===== src/rtl/cpu_pkg.sv =====
// Shared CPU definitions: opcodes, control-word bit positions, fetch state and PC-control payload.
package cpu_pkg;

  localparam int unsigned XLEN   = 32;
  localparam int unsigned OP_W   = 6;
  localparam int unsigned CNT_W  = 8;

  localparam logic [OP_W-1:0] OP_RTYPE = 6'h00;
  localparam logic [OP_W-1:0] OP_J     = 6'h02;
  localparam logic [OP_W-1:0] OP_JAL   = 6'h03;
  localparam logic [OP_W-1:0] OP_BEQ   = 6'h04;
  localparam logic [OP_W-1:0] OP_BNE   = 6'h05;
  localparam logic [OP_W-1:0] OP_LW    = 6'h23;
  localparam logic [OP_W-1:0] OP_SW    = 6'h2B;
  localparam logic [OP_W-1:0] OP_LB    = 6'h20;
  localparam logic [OP_W-1:0] OP_SB    = 6'h28;

  // Control-word bit indices produced by the opcode decoder
  localparam int unsigned CW_PCW      = 0;
  localparam int unsigned CW_PCWC     = 1;
  localparam int unsigned CW_IORD     = 2;
  localparam int unsigned CW_MEMREAD  = 3;
  localparam int unsigned CW_MEMWRITE = 4;
  localparam int unsigned CW_IRWRITE  = 5;
  localparam int unsigned CW_MEMTOREG = 6;
  localparam int unsigned CW_REGDST   = 7;
  localparam int unsigned CW_REGWRITE = 8;
  localparam int unsigned CW_ALUSRCA  = 9;
  localparam int unsigned CW_ALUSRCB  = 10;
  localparam int unsigned CW_ALUOP    = 11;
  localparam int unsigned CW_PC_S     = 12;
  localparam int unsigned CW_MEMBYTE  = 13;
  localparam int unsigned CW_W        = 14;

  typedef enum logic [1:0] {
    FS_BOOT  = 2'd0,
    FS_FETCH = 2'd1,
    FS_HOLD  = 2'd2,
    FS_DRAIN = 2'd3
  } fetch_state_e;

  typedef struct packed {
    logic pc_write;
    logic pc_write_cond;
    logic branch_taken;
    logic flush;
  } pc_ctrl_t;

endpackage


===== src/rtl/inst_fetch_unit_if.sv =====
// Instruction-memory request/acknowledge bus between the fetch unit and memory.
interface inst_fetch_unit_if;
  import cpu_pkg::*;

  logic            imem_req;
  logic [XLEN-1:0] imem_addr;
  logic            imem_ack;
  logic [XLEN-1:0] imem_rdata;

  modport master (output imem_req, output imem_addr, input imem_ack, input imem_rdata);
  modport slave  (input imem_req, input imem_addr, output imem_ack, output imem_rdata);
endinterface


===== src/rtl/inst_fetch_unit_pc_next_calc.sv =====
// Next-PC selection: flush > jump > taken branch > sequential.
module pc_next_calc
  import cpu_pkg::*;
(
  input  logic [25:0]     instr_idx_i,
  input  logic [XLEN-1:0] pc_plus4_i,
  input  pc_ctrl_t        ctrl_i,
  input  logic [XLEN-3:0] flush_word_i,
  output logic [XLEN-1:0] next_pc_c_o
);

  logic [XLEN-1:0] jump_tgt;
  logic [XLEN-1:0] branch_off;
  logic [XLEN-1:0] branch_tgt;

  assign jump_tgt   = {pc_plus4_i[XLEN-1 -: 4], instr_idx_i, 2'b00};
  assign branch_off = {{14{instr_idx_i[15]}}, instr_idx_i[15:0], 2'b00};
  assign branch_tgt = pc_plus4_i + branch_off;

  always_comb begin
    next_pc_c_o = pc_plus4_i;
    if (ctrl_i.flush) begin
      next_pc_c_o = {flush_word_i, 2'b00};
    end else if (ctrl_i.pc_write) begin
      next_pc_c_o = jump_tgt;
    end else if (ctrl_i.pc_write_cond && ctrl_i.branch_taken) begin
      next_pc_c_o = branch_tgt;
    end
  end

endmodule


===== src/rtl/inst_fetch_unit.sv =====
// Fetch front end: owns the PC, fetches over the imem handshake and holds the instruction register.
module inst_fetch_unit
  import cpu_pkg::*;
#(
  parameter logic [31:0] RESET_PC = 32'h0000_0000,
  parameter logic [7:0]  TIMEOUT  = 8'd255
) (
  input  logic                clk,
  input  logic                rst_n,
  inst_fetch_unit_if.master   imem,
  output logic [XLEN-1:0]     ir_o,
  output logic [OP_W-1:0]     op_o,
  output logic                ir_valid,
  output logic [XLEN-1:0]     pc_o,
  output logic [XLEN-1:0]     pc_plus4_o,
  input  logic                advance,
  input  logic                pc_write,
  input  logic                pc_write_cond,
  input  logic                branch_taken,
  input  logic                flush,
  input  logic [XLEN-1:0]     flush_pc,
  output logic                fetch_err
);

  localparam logic [XLEN-1:0] RESET_PC_A = {RESET_PC[XLEN-1:2], 2'b00};

  fetch_state_e     state_q, state_d;
  logic [XLEN-1:0]  pc_q, pc_d;
  logic [XLEN-1:0]  pc4_q, pc4_d;
  logic [XLEN-1:0]  addr_q, addr_d;
  logic [XLEN-1:0]  ir_q, ir_d;
  logic             valid_q, valid_d;
  logic             req_q, req_d;
  logic [CNT_W-1:0] cnt_q, cnt_d;
  logic             err_q, err_d;
  logic             waiting;
  logic [CNT_W:0]   cnt_inc;
  logic [XLEN-1:0]  next_pc_c;
  pc_ctrl_t         ctrl;

  assign ctrl = '{pc_write, pc_write_cond, branch_taken, flush};

  pc_next_calc u_pc_next_calc (
    .instr_idx_i  (ir_q[25:0]),
    .pc_plus4_i   (pc4_q),
    .ctrl_i       (ctrl),
    .flush_word_i (flush_pc[XLEN-1:2]),
    .next_pc_c_o  (next_pc_c)
  );

  assign cnt_inc = {1'b0, cnt_q} + (CNT_W+1)'(1);

  always_ff @(posedge clk or negedge rst_n) begin
    if (!rst_n) begin
      state_q <= FS_BOOT;
      pc_q    <= RESET_PC_A;
      pc4_q   <= RESET_PC_A + XLEN'(4);
      addr_q  <= RESET_PC_A;
      ir_q    <= '0;
      valid_q <= 1'b0;
      req_q   <= 1'b0;
      cnt_q   <= '0;
      err_q   <= 1'b0;
    end else begin
      state_q <= state_d;
      pc_q    <= pc_d;
      pc4_q   <= pc4_d;
      addr_q  <= addr_d;
      ir_q    <= ir_d;
      valid_q <= valid_d;
      req_q   <= req_d;
      cnt_q   <= cnt_d;
      err_q   <= err_d;
    end
  end

  // Every new request restarts the ack timeout; imem_addr only moves when a request starts
  always_comb begin
    state_d = state_q;
    pc_d    = pc_q;
    addr_d  = addr_q;
    ir_d    = ir_q;
    valid_d = valid_q;
    cnt_d   = cnt_q;
    err_d   = err_q;
    waiting = 1'b0;

    case (state_q)
      FS_BOOT: begin
        state_d = FS_FETCH;
        cnt_d   = '0;
      end
      FS_FETCH: begin
        if (flush) begin
          pc_d  = next_pc_c;
          cnt_d = '0;
          if (imem.imem_ack) begin
            addr_d  = next_pc_c;
          end else begin
            state_d = FS_DRAIN;
          end
        end else if (imem.imem_ack) begin
          ir_d    = imem.imem_rdata;
          valid_d = 1'b1;
          state_d = FS_HOLD;
        end else begin
          waiting = 1'b1;
        end
      end
      FS_HOLD: begin
        if (flush || advance) begin
          pc_d    = next_pc_c;
          addr_d  = next_pc_c;
          valid_d = 1'b0;
          cnt_d   = '0;
          state_d = FS_FETCH;
        end
      end
      FS_DRAIN: begin
        if (imem.imem_ack) begin
          addr_d  = pc_q;
          cnt_d   = '0;
          state_d = FS_FETCH;
        end else begin
          waiting = 1'b1;
        end
      end
      default: state_d = FS_BOOT;
    endcase

    if (waiting) begin
      cnt_d = (cnt_q == '1) ? cnt_q : cnt_inc[CNT_W-1:0];
      if ((TIMEOUT != '0) && (cnt_inc == {1'b0, TIMEOUT})) begin
        err_d = 1'b1;
      end
    end

    pc4_d = pc_d + XLEN'(4);
    req_d = (state_d == FS_FETCH) || (state_d == FS_DRAIN);
  end

  assign imem.imem_req  = req_q;
  assign imem.imem_addr = addr_q;
  assign ir_o           = ir_q;
  assign op_o           = ir_q[XLEN-1 -: OP_W];
  assign ir_valid       = valid_q;
  assign pc_o           = pc_q;
  assign pc_plus4_o     = pc4_q;
  assign fetch_err      = err_q;

endmodule

===== src/flat_wrapper.sv =====
// flat-port wrapper written by rule: the top's interface ports become plain ports
module inst_fetch_unit_flat import cpu_pkg::*;
#(
  parameter logic [31:0] RESET_PC = 32'h0000_0000,
  parameter logic [7:0]  TIMEOUT  = 8'd255
)
  (clk, rst_n, ir_o, op_o, ir_valid, pc_o, pc_plus4_o, advance, pc_write, pc_write_cond, branch_taken, flush, flush_pc, fetch_err, imem_imem_req, imem_imem_addr, imem_imem_ack, imem_imem_rdata);
  inst_fetch_unit_if imem_i ();
  input  logic clk;
  input  logic rst_n;
  output logic [XLEN-1:0] ir_o;
  output logic [OP_W-1:0] op_o;
  output logic ir_valid;
  output logic [XLEN-1:0] pc_o;
  output logic [XLEN-1:0] pc_plus4_o;
  input  logic advance;
  input  logic pc_write;
  input  logic pc_write_cond;
  input  logic branch_taken;
  input  logic flush;
  input  logic [XLEN-1:0] flush_pc;
  output logic fetch_err;
  output wire logic [$bits(imem_i.imem_req)-1:0] imem_imem_req;
  output wire logic [$bits(imem_i.imem_addr)-1:0] imem_imem_addr;
  input wire logic [$bits(imem_i.imem_ack)-1:0] imem_imem_ack;
  input wire logic [$bits(imem_i.imem_rdata)-1:0] imem_imem_rdata;
  assign imem_imem_req = imem_i.imem_req;
  assign imem_imem_addr = imem_i.imem_addr;
  assign imem_i.imem_ack = imem_imem_ack;
  assign imem_i.imem_rdata = imem_imem_rdata;
  inst_fetch_unit #(.RESET_PC(RESET_PC), .TIMEOUT(TIMEOUT)) u_core (.clk(clk), .rst_n(rst_n), .imem(imem_i), .ir_o(ir_o), .op_o(op_o), .ir_valid(ir_valid), .pc_o(pc_o), .pc_plus4_o(pc_plus4_o), .advance(advance), .pc_write(pc_write), .pc_write_cond(pc_write_cond), .branch_taken(branch_taken), .flush(flush), .flush_pc(flush_pc), .fetch_err(fetch_err));
endmodule

===== config.mk =====
export PLATFORM = ihp-sg13g2
export DESIGN_NAME = inst_fetch_unit_flat
export DESIGN_NICKNAME = d
export VERILOG_FILES = /design/src/rtl/cpu_pkg.sv /design/src/rtl/inst_fetch_unit_if.sv /design/src/rtl/inst_fetch_unit_pc_next_calc.sv /design/src/rtl/inst_fetch_unit.sv /design/src/flat_wrapper.sv
export SDC_FILE = /design/constraint.sdc
export NUM_CORES = 1
export LEC_CHECK = 0
export BUFFER_PORTS_ARGS = -buffer_cell sg13g2_buf_2
export CORE_ASPECT_RATIO = 2
export CORE_MARGIN = 20
export CORE_UTILIZATION = 57
export DETAILED_ROUTE_END_ITERATION = 8
export PLACE_DENSITY_LB_ADDON = 0.1
export SLEW_MARGIN = 40
export SYNTH_ARGS = -nofsm -noshare
export SYNTH_HDL_FRONTEND = slang
export SYNTH_HIERARCHICAL = 1
export SYNTH_SLANG_ARGS = --single-unit
export TNS_END_PERCENT = 5

===== constraint.sdc =====
create_clock -name clk -period 3.7 [get_ports clk]
set_input_delay 0.74 -clock clk [delete_from_list [all_inputs] [get_ports clk]]
set_output_delay 0.74 -clock clk [all_outputs]
set_load 0.02 [all_outputs]

Word-level counts from Yosys, hierarchy flattened
Cells that the tools add are included.

storage, ports and cells
  word-level logic and storage cells = 70
  register bits = 141

cells by class
  mux-type cells = 30
  bitwise gates (word level) = 1
  eq/ne operators = 16
  reductions and logical operators = 11
  add/subtract/negate cells = 3

operator list
  kind                   number
  $mux 32                9
  $pmux 32 s3            1
  $pmux 32 s2            1
  $mux 8                 5
  $add 32x3->32 const B  1
  $add 32x32->32         1
  $pmux 8 s4             1
  $mux 2                 5
  $ne 2x2->1 const B     5
  $add 8x1->9 const B    1
  $eq 9x8->1 const B     1
  $eq 8x8->1 const B     1
  $pmux 2 s4             1
  $reduce_and 4->1       2
  $eq 2x2->1 const B     3
  $ne 3x2->1 const B     2
  $mux 1                 5
  $reduce_and 5->1       1
  $eq 2x1->1 const B     2
  $pmux 1 s2             2
  $ne 3x1->1 const B     1
  $reduce_and 3->1       1
  $reduce_bool 3->1      1
  $logic_not 2->1        1
  6 further kinds        7

Logic depth before layout (Yosys ltp)
Gate-level depths: netlist (run 1).

  depth after elaboration = 7
  gate-level depth with buffers = 22
  gate-level depth less buffers = 19

Modules after synthesis
The synthesis (run 1) kept the hierarchy.

by module, submodules not included
  module           times used  cells an instance  area each (µm²)
  inst_fetch_unit  1           659                12232.2
  pc_next_calc     1           470                4772.8

Worst setup path before layout (run 1)
No wires, ideal clock.

  path kind = flip-flop to flip-flop
  from = reg u_core.pc4_q[2] (netlist: u_core/pc_plus4_o[2])
  to = reg u_core.pc4_q[28] (netlist: u_core/pc_plus4_o[28])
  path slack = 0.774 ns
  arrival time = 2.803 ns
  setup time = 0.123 ns
  data required time = 3.577 ns
  buffers on the path = 3
  cell stages (with the launch flop) = 22
  cell sequence = dfrbpq_1 inv_1 a21o_1 a21o_2 a221oi_1 nand2b_1 and2_1 buf_2 a21oi_2 o21ai_1 mux2_1 a221oi_1 and2_1 a221oi_1 nor2b_1 inv_1 nand4_1 buf_2 or4_1 buf_4 nor4_2 xor2_1

on the way
  word-level cells in the longest chain between the ends = 7
  elaborated cells on any way between the ends = 8
  classes of those cells = 2 x add/sub; 6 x mux

ends and longest elaborated chain
  what                               RTL line                                       source
  start: declaration                 inst_fetch_unit.sv:29                          logic [XLEN-1:0] pc4_q, pc4_d;
  start signal: assignment           inst_fetch_unit.sv:57                          pc4_q <= RESET_PC_A + XLEN'(4);
  start signal: assignment           inst_fetch_unit.sv:67                          pc4_q <= pc4_d;
  $add 32x32->32 (*)                 inst_fetch_unit_pc_next_calc.sv:18             assign branch_tgt = pc_plus4_i + branch_off;
  $mux 32 (*)                        inst_fetch_unit_pc_next_calc.sv:26             end else if (ctrl_i.pc_write_cond && ctrl_i.branch_taken) begin
  $mux 32 (*)                        inst_fetch_unit_pc_next_calc.sv:24             end else if (ctrl_i.pc_write) begin
  $mux 32 (*)                        inst_fetch_unit_pc_next_calc.sv:22             if (ctrl_i.flush) begin
  net u_core.next_pc_c[13]           inst_fetch_unit.sv:38                          logic [XLEN-1:0] next_pc_c;
  $mux 32, on equally long branches  inst_fetch_unit.sv:111, inst_fetch_unit.sv:94
  $pmux 32 s2 (*)                    inst_fetch_unit.sv:88                          case (state_q)
  net u_core.pc_d[13]                inst_fetch_unit.sv:28                          logic [XLEN-1:0] pc_q, pc_d;
  $add 32x3->32 (*)                  inst_fetch_unit.sv:138                         pc4_d = pc_d + XLEN'(4);
  net u_core.pc4_d[28]               inst_fetch_unit.sv:29

The timed path passes the listed nets; every way through them passes the cells marked *.
A chain may end at the register's enable or synchronous reset.

Worst setup path in the final report (run 1)
  from = reg u_core.pc4_q[2] (netlist: u_core/pc_plus4_o[2])
  to = reg u_core.pc4_q[31] (netlist: u_core/pc_plus4_o[31])

Same word-level chain as after synthesis.

==> results of run 1 <==
power groups by stage:
stage	Combinational, W	Sequential (W)	Clock (W)
3_3_place_gp	0.00263	0.00315	0
2_1_floorplan	0.00166	0.00333	0
4_1_cts	0.00268	0.00316	0.00185
6_report	0.00268	0.00316	0.00184
5_1_grt	0.00293	0.00322	0.00192
3_5_place_dp	0.00265	0.00317	0
sequential cells by signal (all words and copies together) (netlist names):
| signal | cells |
|---|---|
| u_core/cnt_q | 8 |
| u_core/fetch_err | 1 |
| u_core/imem.imem_addr | 32 |
| u_core/ir_o | 32 |
| u_core/ir_valid | 1 |
| u_core/pc_o | 30 |
| u_core/pc_plus4_o | 32 |
| u_core/state_q | 2 |
metal layers:
metal / track usage (%) / up-vias
Metal5: 0 / -
Metal1: - / 4582
Metal2: 29.76 / 4200
Metal4: 0.4508 / 0
Metal3: 17.52 / 356
per-stage QoR:
stage	cell area [um^2]	instances	util, %	setup WS [ns]
3_3_place_gp	18550	1343	63.90	0.3540
5_1_grt	20130	1405	69.34	0.02608
6_report	20130	1405	69.34	0.2802
2_1_floorplan	17010	1129	-	0.7738
4_1_cts	20110	1402	69.27	0.2009
3_5_place_dp	18550	1343	63.90	0.2237
synthesized netlist by cell type, types with 16 or more instances:
cell type  count
a221oi_1      31
and3_1        21
inv_1         52
and2_1        58
a21o_1        16
nor3_1        25
o21ai_1       97
nand2_1       78
nor2_1       104
dfrbpq_1     138
xnor2_1       27
a22oi_1       36
buf_1         74
nand3_1       31
a21oi_1      105
mux2_1        72
nand2b_1      20
cell families (layout without fill, tap and decap cells):
group	after synthesis	in the layout	synth area share, %
xor gates and xnor gates	35	35	2.988
DFF	138	138	39.76
and+or+nand+nor	421	421	22.51
AOI/OAI and AO/OA	289	289	17.26
muxes	81	81	8.739
buffers and inverters	165	441	8.749
what timing repair did:
item / in CTS / in global routing
setup endpoints to repair: 0 / 5
setup buffers: 0 / 3
hold buffers: 0 / 0
area by class of cell:
| cell class | instances | share of cell area, % |
|---|---|---|
| clock buffers | 49 | 7.471 |
| clock inverters | 10 | 0.2704 |
| inverters | 54 | 1.496 |
| multi-input cells | 826 | 43.50 |
| flip-flops and latches | 138 | 33.58 |
| repair buffers | 328 | 13.68 |
worst min-delay path by stage:
stage | start | to | slack [ns] | cells after the start
2_1_floorplan | u_core/cnt_q[7] | u_core/cnt_q[7] | 0.27 | 2
3_3_place_gp | u_core/fetch_err | u_core/fetch_err | 0.28 | 1
3_5_place_dp | u_core/fetch_err | u_core/fetch_err | 0.28 | 1
4_1_cts | u_core/fetch_err | u_core/fetch_err | 0.28 | 1
5_1_grt | u_core/fetch_err | u_core/fetch_err | 0.30 | 1
6_report | u_core/fetch_err | u_core/fetch_err | 0.28 | 1
critical path, stage by stage (launching register included):
cell and delay, ns:
dfrbpq_1 0.17, inv_1 0.07, a21o_1 0.16, a21o_2 0.18
a221oi_1 0.27, nand2b_1 0.15, and2_1 0.14, a21oi_2 0.10
o21ai_1 0.18, mux2_1 0.20, a221oi_1 0.28, and2_1 0.15
a22oi_1 0.05, nor2_1 0.07, nor2b_1 0.07, inv_1 0.05
nand4_1 0.27, or4_1 0.37, nor4_2 0.20, xor2_1 0.14
==> metrics.txt, run 1 <==
largest net degree at the start of global routing=17; P_sw=0.002491 W; fin crit share=92.43%; die width=162.1 um; Reg clk slew, reported paths=0.02 ns; Tmin final=3.420 ns; Synth top area share=39.76%; GRT Residual Overflow=0; Clock Sinks=138; Total GRT Usage=11.58%; CP arrival=3.66 ns; clock share of power=23.9%; crit path to=u_core/pc_plus4_o[31]; Pint=0.005190 W; port bufs=206; n_diodes=0; Max Used Layer=Metal4; syn_nets=1201; Worst Setup Start Kind=flop; vias in the first global route=8800; r2r setup slk=0.28 ns; Die Y=284.3 um; fraction of layout cells with a size suffix above 1=20.14%; Setup Viol. Count Final=0; Detailed Place HPWL=31920 um; post-synthesis instance total=1129; number of DRC markers in iteration 0=632; Worst slew margin=83.11%; Pre-antenna DRT Iters=5; Clock Skews=0.01791 ns; total chip power=0.007681 W; leakage=676.0 nW; post-synthesis sequential area ratio=39.76%; Vias per Instance=6.504; most common cell after layout, fill and taps aside=buf_2; Area Growth Syn to Fin=18.38%; DRC=0; failing checks=max-fanout violations; # Max-Cap Violations=0; max-fanout violation count=1; Worst Setup SP=u_core/pc_plus4_o[2]; post-synthesis cell type count=40; Routed WL=40270 um; register area=6760 um^2; Worst Hold Margin=0.2828 ns; fin. max-slew vios=0; first-pass GRT wire length=60550 um; WL/cell=28.66 um; Critical Path Fanout Max=6; FF-to-FF path depth=19; multi-input logic area=8758 um^2; Seq cells post-synth=138; GP Congestion=0.5603; Syn Std Cell Area=17010 um^2; outcome=complete, but fails checks; most frequent cells in the layout=206 x buf_2, 138 x dfrbpq_1, 122 x buf_1; initial antenna violation count=0; ys flop type=dfrbpq_1; logic gate share of total power=34.9%; Synth Warn #=5; crit end category=flop; setup TNS after final layout=0 ns; Clock Tree Buf Depth=3; FF-to-FF End=u_core/pc_plus4_o[31]; Root Driver=buf_8; maximum vdd drop=12.00 mV; Hold Path Class=reg2reg; dominant cells by area after synthesis=dfrbpq_1 40%, mux2_1 7.7%, a21oi_1 5.6%; Boundary Pins=209; power per cell area=381.5 nW/um^2; reg2reg start=u_core/pc_plus4_o[2]; CTS tree=done; cts bufs inserted=49; Data required, critical path=3.94 ns; fill count=1496; RSZ-0062 raised after global routing=no; cell accounting for the most synthesized area=dfrbpq_1; Core Region=29030 um^2; WL Metal3=17590 um; Skew-Pair Late Insertion Delay=0.38 ns; Slew @ Worst Pin=0.4235 ns; WL Metal4=2286 um; Fmax=292.4 MHz; Die ar.=46090 um^2; Syn Area/Cell=15.06 um^2; Final ANT Viol Nets=0; kind of critical path=reg2reg; DR vias=9138; Tap Count=0; H-tree depth=5; Final Hold Fails=0; final net count=1469; Reg power frac=41.1%; Initial Util=58.57%; Metal2 WL=20390 um; cell row count=63; switching portion of total power=32.42%; post-cts gate resize count=0
No activity file was read; power rests on OpenSTA's default activity.
==> run 2: changes to the inputs <==
- GPL_TIMING_DRIVEN: default -> 0
- PLACE_DENSITY: default -> 0.8
- PLACE_DENSITY_LB_ADDON: 0.1 -> default
==> run 2 against run 1 <==
Against the previous run: the flow still finishes with violations (max-fanout violations); flip-flop and latch count stayed put; global-route usage grew 1.8 points; final area grew 4.8%; utilization increased by 3.3 points; total power is 3.4% higher; clock power about the same; clock-buffer cell count unchanged; via count rose by 9.8%; sequential share of layout area shrank 1.5 points; die area did not move; wire length is 16% higher; critical endpoint is now u_core/pc_plus4_o[28]; highest routed layer is now Metal5.
==> metrics.txt, run 2 (same netlist as run 1, synthesis figures left out) <==
outcome=complete, but fails checks; failing checks=max-fanout violations; crit-path most repeated cell=a221oi_1; crit-path cells=buf_4 -> buf_1 -> nor2_1 -> nor2_1 -> a221oi_1 -> nand2b_1 -> and2_1 -> buf_2 -> a21oi_2 -> o21ai_1 -> mux2_1 -> a221oi_1 -> and2_1 -> a221oi_1 -> nor2b_1 -> inv_1 -> nand4_1 -> buf_2 -> or4_1 -> buf_4 -> nor4_2 -> xor2_1; logic gate share of total power=37.8%; FF-to-FF path depth=22; maximum vdd drop=6.766 mV; reg2reg start=u_core/pc_plus4_o[6]; kind of critical path=reg2reg; register area=6760 um^2; fraction of layout cells with a size suffix above 1=21.58%; clock share of power=23.1%; cell row count=63; Hold Path End=u_core/fetch_err; DRC=0; P_sw=0.002614 W; max-fanout violation count=1; Tap Count=0; CTS tree=done; final net count=1547; most common cell after layout, fill and taps aside=buf_2; first-pass GRT wire length=68300 um; Hold Path Class=reg2reg; Die ar.=46090 um^2; cts bufs inserted=49; GP Congestion=0.5713; Core Region=29030 um^2; Vias per Instance=6.768; Worst Hold Depth=1; WL/cell=31.53 um; die width=162.1 um; Worst Setup Start Kind=flop; crit end category=flop; Layout Utilization=72.65%; n_diodes=0; Area Growth Syn to Fin=24.04%; FF-to-FF End=u_core/pc_plus4_o[28]; Slew @ Worst Pin=0.4569 ns; Root Driver=buf_8; Die Y=284.3 um; multi-input logic area=8758 um^2; Fmax=283.1 MHz; initial antenna violation count=0; Boundary Pins=209; Skew-Pair Late Insertion Delay=0.37 ns; vias in the first global route=9453; CP arrival=3.78 ns; Detailed Place HPWL=38170 um; post-cts gate resize count=0; Setup Viol. Count Final=0; switching portion of total power=32.91%; setup bufs post-CTS=0; Final ANT Viol Nets=0; number of DRC markers in iteration 0=897; Reg clk slew, reported paths=0.03 ns; most frequent cells in the layout=215 x buf_2, 163 x buf_1, 138 x dfrbpq_1; Worst Hold Margin=0.2862 ns; port bufs=205; Pint=0.005330 W; Final Hold Fails=0; count of hold-fix buffers inserted at cts=0; hold path start=u_core/fetch_err; Crit-path slowest cell=a221oi_1; Initial Util=58.57%; Total GRT Usage=13.36%; Clock Tree Buf Depth=3; DR vias=10037; r2r setup slk=0.17 ns; Tmin final=3.533 ns; Pre-antenna DRT Iters=5; largest net degree at the start of global routing=17; total chip power=0.007945 W; crit-path max cell delay=0.31 ns; H-tree depth=5; # Max-Cap Violations=0; fin crit share=95.48%; power per cell area=376.7 nW/um^2; RSZ-0062 raised after global routing=yes; Reg power frac=39.0%; Clock Sinks=138; fin. max-slew vios=0; Critical Path Fanout Max=8; GRT Residual Overflow=0; Data required, critical path=3.94 ns; Routed WL=46760 um; fill count=1388; Worst slew margin=81.78%; leakage=640.7 nW; Clock Skews=0.009462 ns
## run 2: cell types whose count changed in the layout (fill, tap and decap cells not counted)
cell,before,now
buf_1,122,163
buf_16,16,17
buf_4,0,11
buf_8,33,49
buf_2,206,215
## run 2: worst max path at each step
stage / cells past startpoint / from / endpoint / slack (ns)
after global placement: 20 / u_core/pc_plus4_o[2] / u_core/pc_plus4_o[22] / 0.29
after floorplan: 21 / u_core/pc_plus4_o[2] / u_core/pc_plus4_o[28] / 0.77
final: 22 / u_core/pc_plus4_o[6] / u_core/pc_plus4_o[28] / 0.17
after detailed placement: 18 / branch_taken / u_core/pc_plus4_o[23] / -0.05
after global routing: 23 / u_core/pc_plus4_o[6] / u_core/pc_plus4_o[31] / -0.05
after CTS: 21 / u_core/pc_plus4_o[6] / u_core/pc_plus4_o[23] / 0.16
## run 2: power groups by stage
stage	logic, W	clock network, W	registers, W
2_1_floorplan	0.00166	0	0.00333
3_3_place_gp	0.00284	0	0.00309
3_5_place_dp	0.00296	0	0.00310
4_1_cts	0.00299	0.00184	0.00309
5_1_grt	0.00323	0.00191	0.00315
6_report	0.00301	0.00184	0.00310
## run 2: layout make-up
type / count / share of cell area [%]
buffer: 111 / 5.625
multi-input combinational: 826 / 41.52
clock buffer: 49 / 7.131
clock inverter: 10 / 0.2580
timing repair buffer: 295 / 11.99
sequential: 138 / 32.05
inverter: 54 / 1.428
## run 2: per-layer routing
metal | vias up | part of all wire (%) | track usage (%) | routed length, um
Metal2 | 4649 | 50 | 35.06 | 23160
Metal3 | 615 | 40 | 18.38 | 18560
Metal1 | 4757 | - | - | -
Metal4 | 16 | 11 | 2.176 | 4975
Metal5 | - | 0.14 | 0 | 65
## run 2: worst max-delay path, delay by kind of cell, from the launching register on
kind | cells | cell delay [ns]
DFF | 1 | 0.20
AOI/OAI and AO/OA | 5 | 0.99
xor gates and xnor gates | 1 | 0.13
muxes | 1 | 0.21
buffers and inverters | 6 | 0.62
and+or+nand+nor | 9 | 1.25
## run 2: stage by stage
step           std cells  setup slack [ns]  setup TNS, ns  area [um^2]
6_report            1483            0.1673              0        21090
5_1_grt             1483          -0.04507        -0.1156        21090
4_1_cts             1482            0.1619              0        21070
3_5_place_dp        1423          -0.05157        -0.1175        19510
3_3_place_gp        1334            0.2904              0        18870
2_1_floorplan       1129            0.7738              0        17010
==> run 3: changes to the inputs <==
- CAP_MARGIN: default -> 20
- CTS_BUF_LIST: default -> sg13g2_buf_16
- PLACE_DENSITY: 0.8 -> 0.83
==> run 3 against run 2 <==
Against the previous run: the run still ends with max-fanout violations unresolved; non-clock buffer count rose by 2; final cell count rose by 0.13%; combinational power barely moved; sequential power barely moved; via count rose by 2.2%; clock-buffer cell count did not move; critical endpoint is now u_core/pc_plus4_o[31]; largest power group unchanged.
==> metrics.txt, run 3 (same netlist as run 1, synthesis figures left out) <==
most frequent cells in the layout=215 x buf_2, 165 x buf_1, 138 x dfrbpq_1; CP arrival=3.68 ns; crit end category=flop; DR vias=10261; Data required, critical path=3.86 ns; Critical Path Fanout Max=8; CTS tree=done; Worst Hold Depth=1; Detailed Place HPWL=38040 um; port bufs=205; GP Congestion=0.5677; crit-path most repeated cell=buf_1; Fmax=284.6 MHz; maximum vdd drop=11.42 mV; reg2reg start=u_core/pc_plus4_o[2]; most common cell after layout, fill and taps aside=buf_2; busiest metal layer after global routing=Metal2; Tap Count=0; Slew @ Worst Pin=0.4076 ns; largest net degree at the start of global routing=17; failing checks=max-fanout violations; total chip power=0.008758 W; initial antenna violation count=0; kind of critical path=in2reg; fin. max-slew vios=0; Reg clk slew, reported paths=0.02 ns; crit-path max cell delay=0.23 ns; cts bufs inserted=49; Metal4 Usage GRT=2.587%; Worst Setup Start Kind=input port; post-cts gate resize count=0; Routed WL=48460 um; Clock Skews=0.007728 ns; Core Region=29030 um^2; vias in the first global route=9420; Cell Count, Final, Fillers Out=1485; Boundary Pins=209; FF-to-FF path depth=22; Worst slew margin=83.74%; n_diodes=0; Initial Util=58.57%; Die ar.=46090 um^2; Metal3 Track Usage GR=18.61%; FF-to-FF End=u_core/pc_plus4_o[31]; outcome=complete, but fails checks; Root Driver=buf_16; Die Y=284.3 um; Clock Sinks=138; number of DRC markers in iteration 0=1070; power per cell area=401.2 nW/um^2; GRT Residual Overflow=0; H-tree depth=5; fin crit share=94.95%; Total GRT Usage=13.92%; Final Hold Fails=0; cell row count=63; r2r setup slk=0.26 ns; Clock Tree Buf Depth=3; Metal2 Usage GRT=36.89%; final net count=1549; Pre-antenna DRT Iters=5; crit-path cells=buf_2 -> nand2_1 -> buf_8 -> buf_1 -> buf_1 -> buf_1 -> o21ai_1 -> a22oi_1 -> o21ai_1 -> nand2_1 -> o21ai_1 -> a221oi_1 -> buf_1 -> or3_1 -> buf_1 -> or4_1 -> buf_4 -> nor4_2 -> xor2_1; Hold Path End=u_core/fetch_err; die width=162.1 um; Tmin final=3.513 ns; first-pass GRT wire length=70800 um; Skew-Pair Late Insertion Delay=0.29 ns; Setup Viol. Count Final=0; Hold Path Class=reg2reg; DRC=0; Area Growth Syn to Fin=28.35%; Crit-path slowest cell=buf_1; Final ANT Viol Nets=0; WL/cell=32.63 um; RSZ-0062 raised after global routing=no; Vias per Instance=6.910; leakage=632.1 nW; max-fanout violation count=1; Placed Instances=1423; # Max-Cap Violations=0; hold path start=u_core/fetch_err; fraction of layout cells with a size suffix above 1=21.55%
-- run 3: changes by cell type in the layout (fill, tap and decap cells not counted), sizes merged --
cell	change
buf	+2
-- run 3: worst max-delay path, delay by kind of cell --
family,cells,cell delay [ns]
and+or+nand+nor,5,0.89
AOI/OAI and AO/OA,5,0.66
xor gates and xnor gates,1,0.13
buffers and inverters,8,1.25
-- run 3: worst max path at each step --
stage | slack (ns) | startpoint | end | cells after the start
CTS | 0.14 | u_core/pc_plus4_o[2] | u_core/pc_plus4_o[23] | 21
floorplan | 0.77 | u_core/pc_plus4_o[2] | u_core/pc_plus4_o[28] | 21
global placement | 0.31 | branch_taken | u_core/pc_plus4_o[22] | 16
detailed placement | -0.08 | branch_taken | u_core/pc_plus4_o[22] | 18
finish | 0.19 | branch_taken | u_core/pc_plus4_o[31] | 19
global route | 0.006 | u_core/pc_plus4_o[6] | u_core/pc_plus4_o[28] | 23
-- run 3: routing by layer --
| layer | routed length (um) | part of all wire, % |
|---|---|---|
| Metal5 | 108 | 0.22 |
| Metal3 | 18900 | 39 |
| Metal2 | 22950 | 47 |
| Metal4 | 6499 | 13 |
-- run 3: area by class of cell --
type	count	area, um^2
Buffer	111	1187
Sequential cell	138	6760
Inverter	54	301.2
Clock inverter	10	54.43
Multi-Input combinational cell	826	8758
Timing Repair Buffer	297	2544
Fill cell	1273	7207
Clock buffer	49	2223
-- run 3: what timing repair did --
item                       in CTS  in global routing
setup buffers                   0                  3
setup endpoints to repair       0                 12
hold buffers                    0                  0
-- run 3: power breakdown --
group,switching (W),internal (W),total (W)
logic,0.00175,0.00128,0.00303
clock network,0.000692,0.00192,0.00262
registers,0.000341,0.00277,0.00311
total,0.00278,0.00597,0.00876
-- run 3: metrics by stage --
stage / TNS (ns) / worst slack [ns] / instance area, um^2 / util, % / hold slack, ns
after detailed placement: -0.2498 / -0.08439 / 19510 / 67.20 / 0.2864
after global placement: 0 / 0.3084 / 18870 / 64.98 / 0.2777
after floorplan: 0 / 0.7738 / 17010 / - / 0.2714
after CTS: 0 / 0.1373 / 21790 / 75.05 / 0.2924
final: 0 / 0.1867 / 21830 / 75.18 / 0.2934
after global routing: 0 / 0.005719 / 21830 / 75.18 / 0.2982
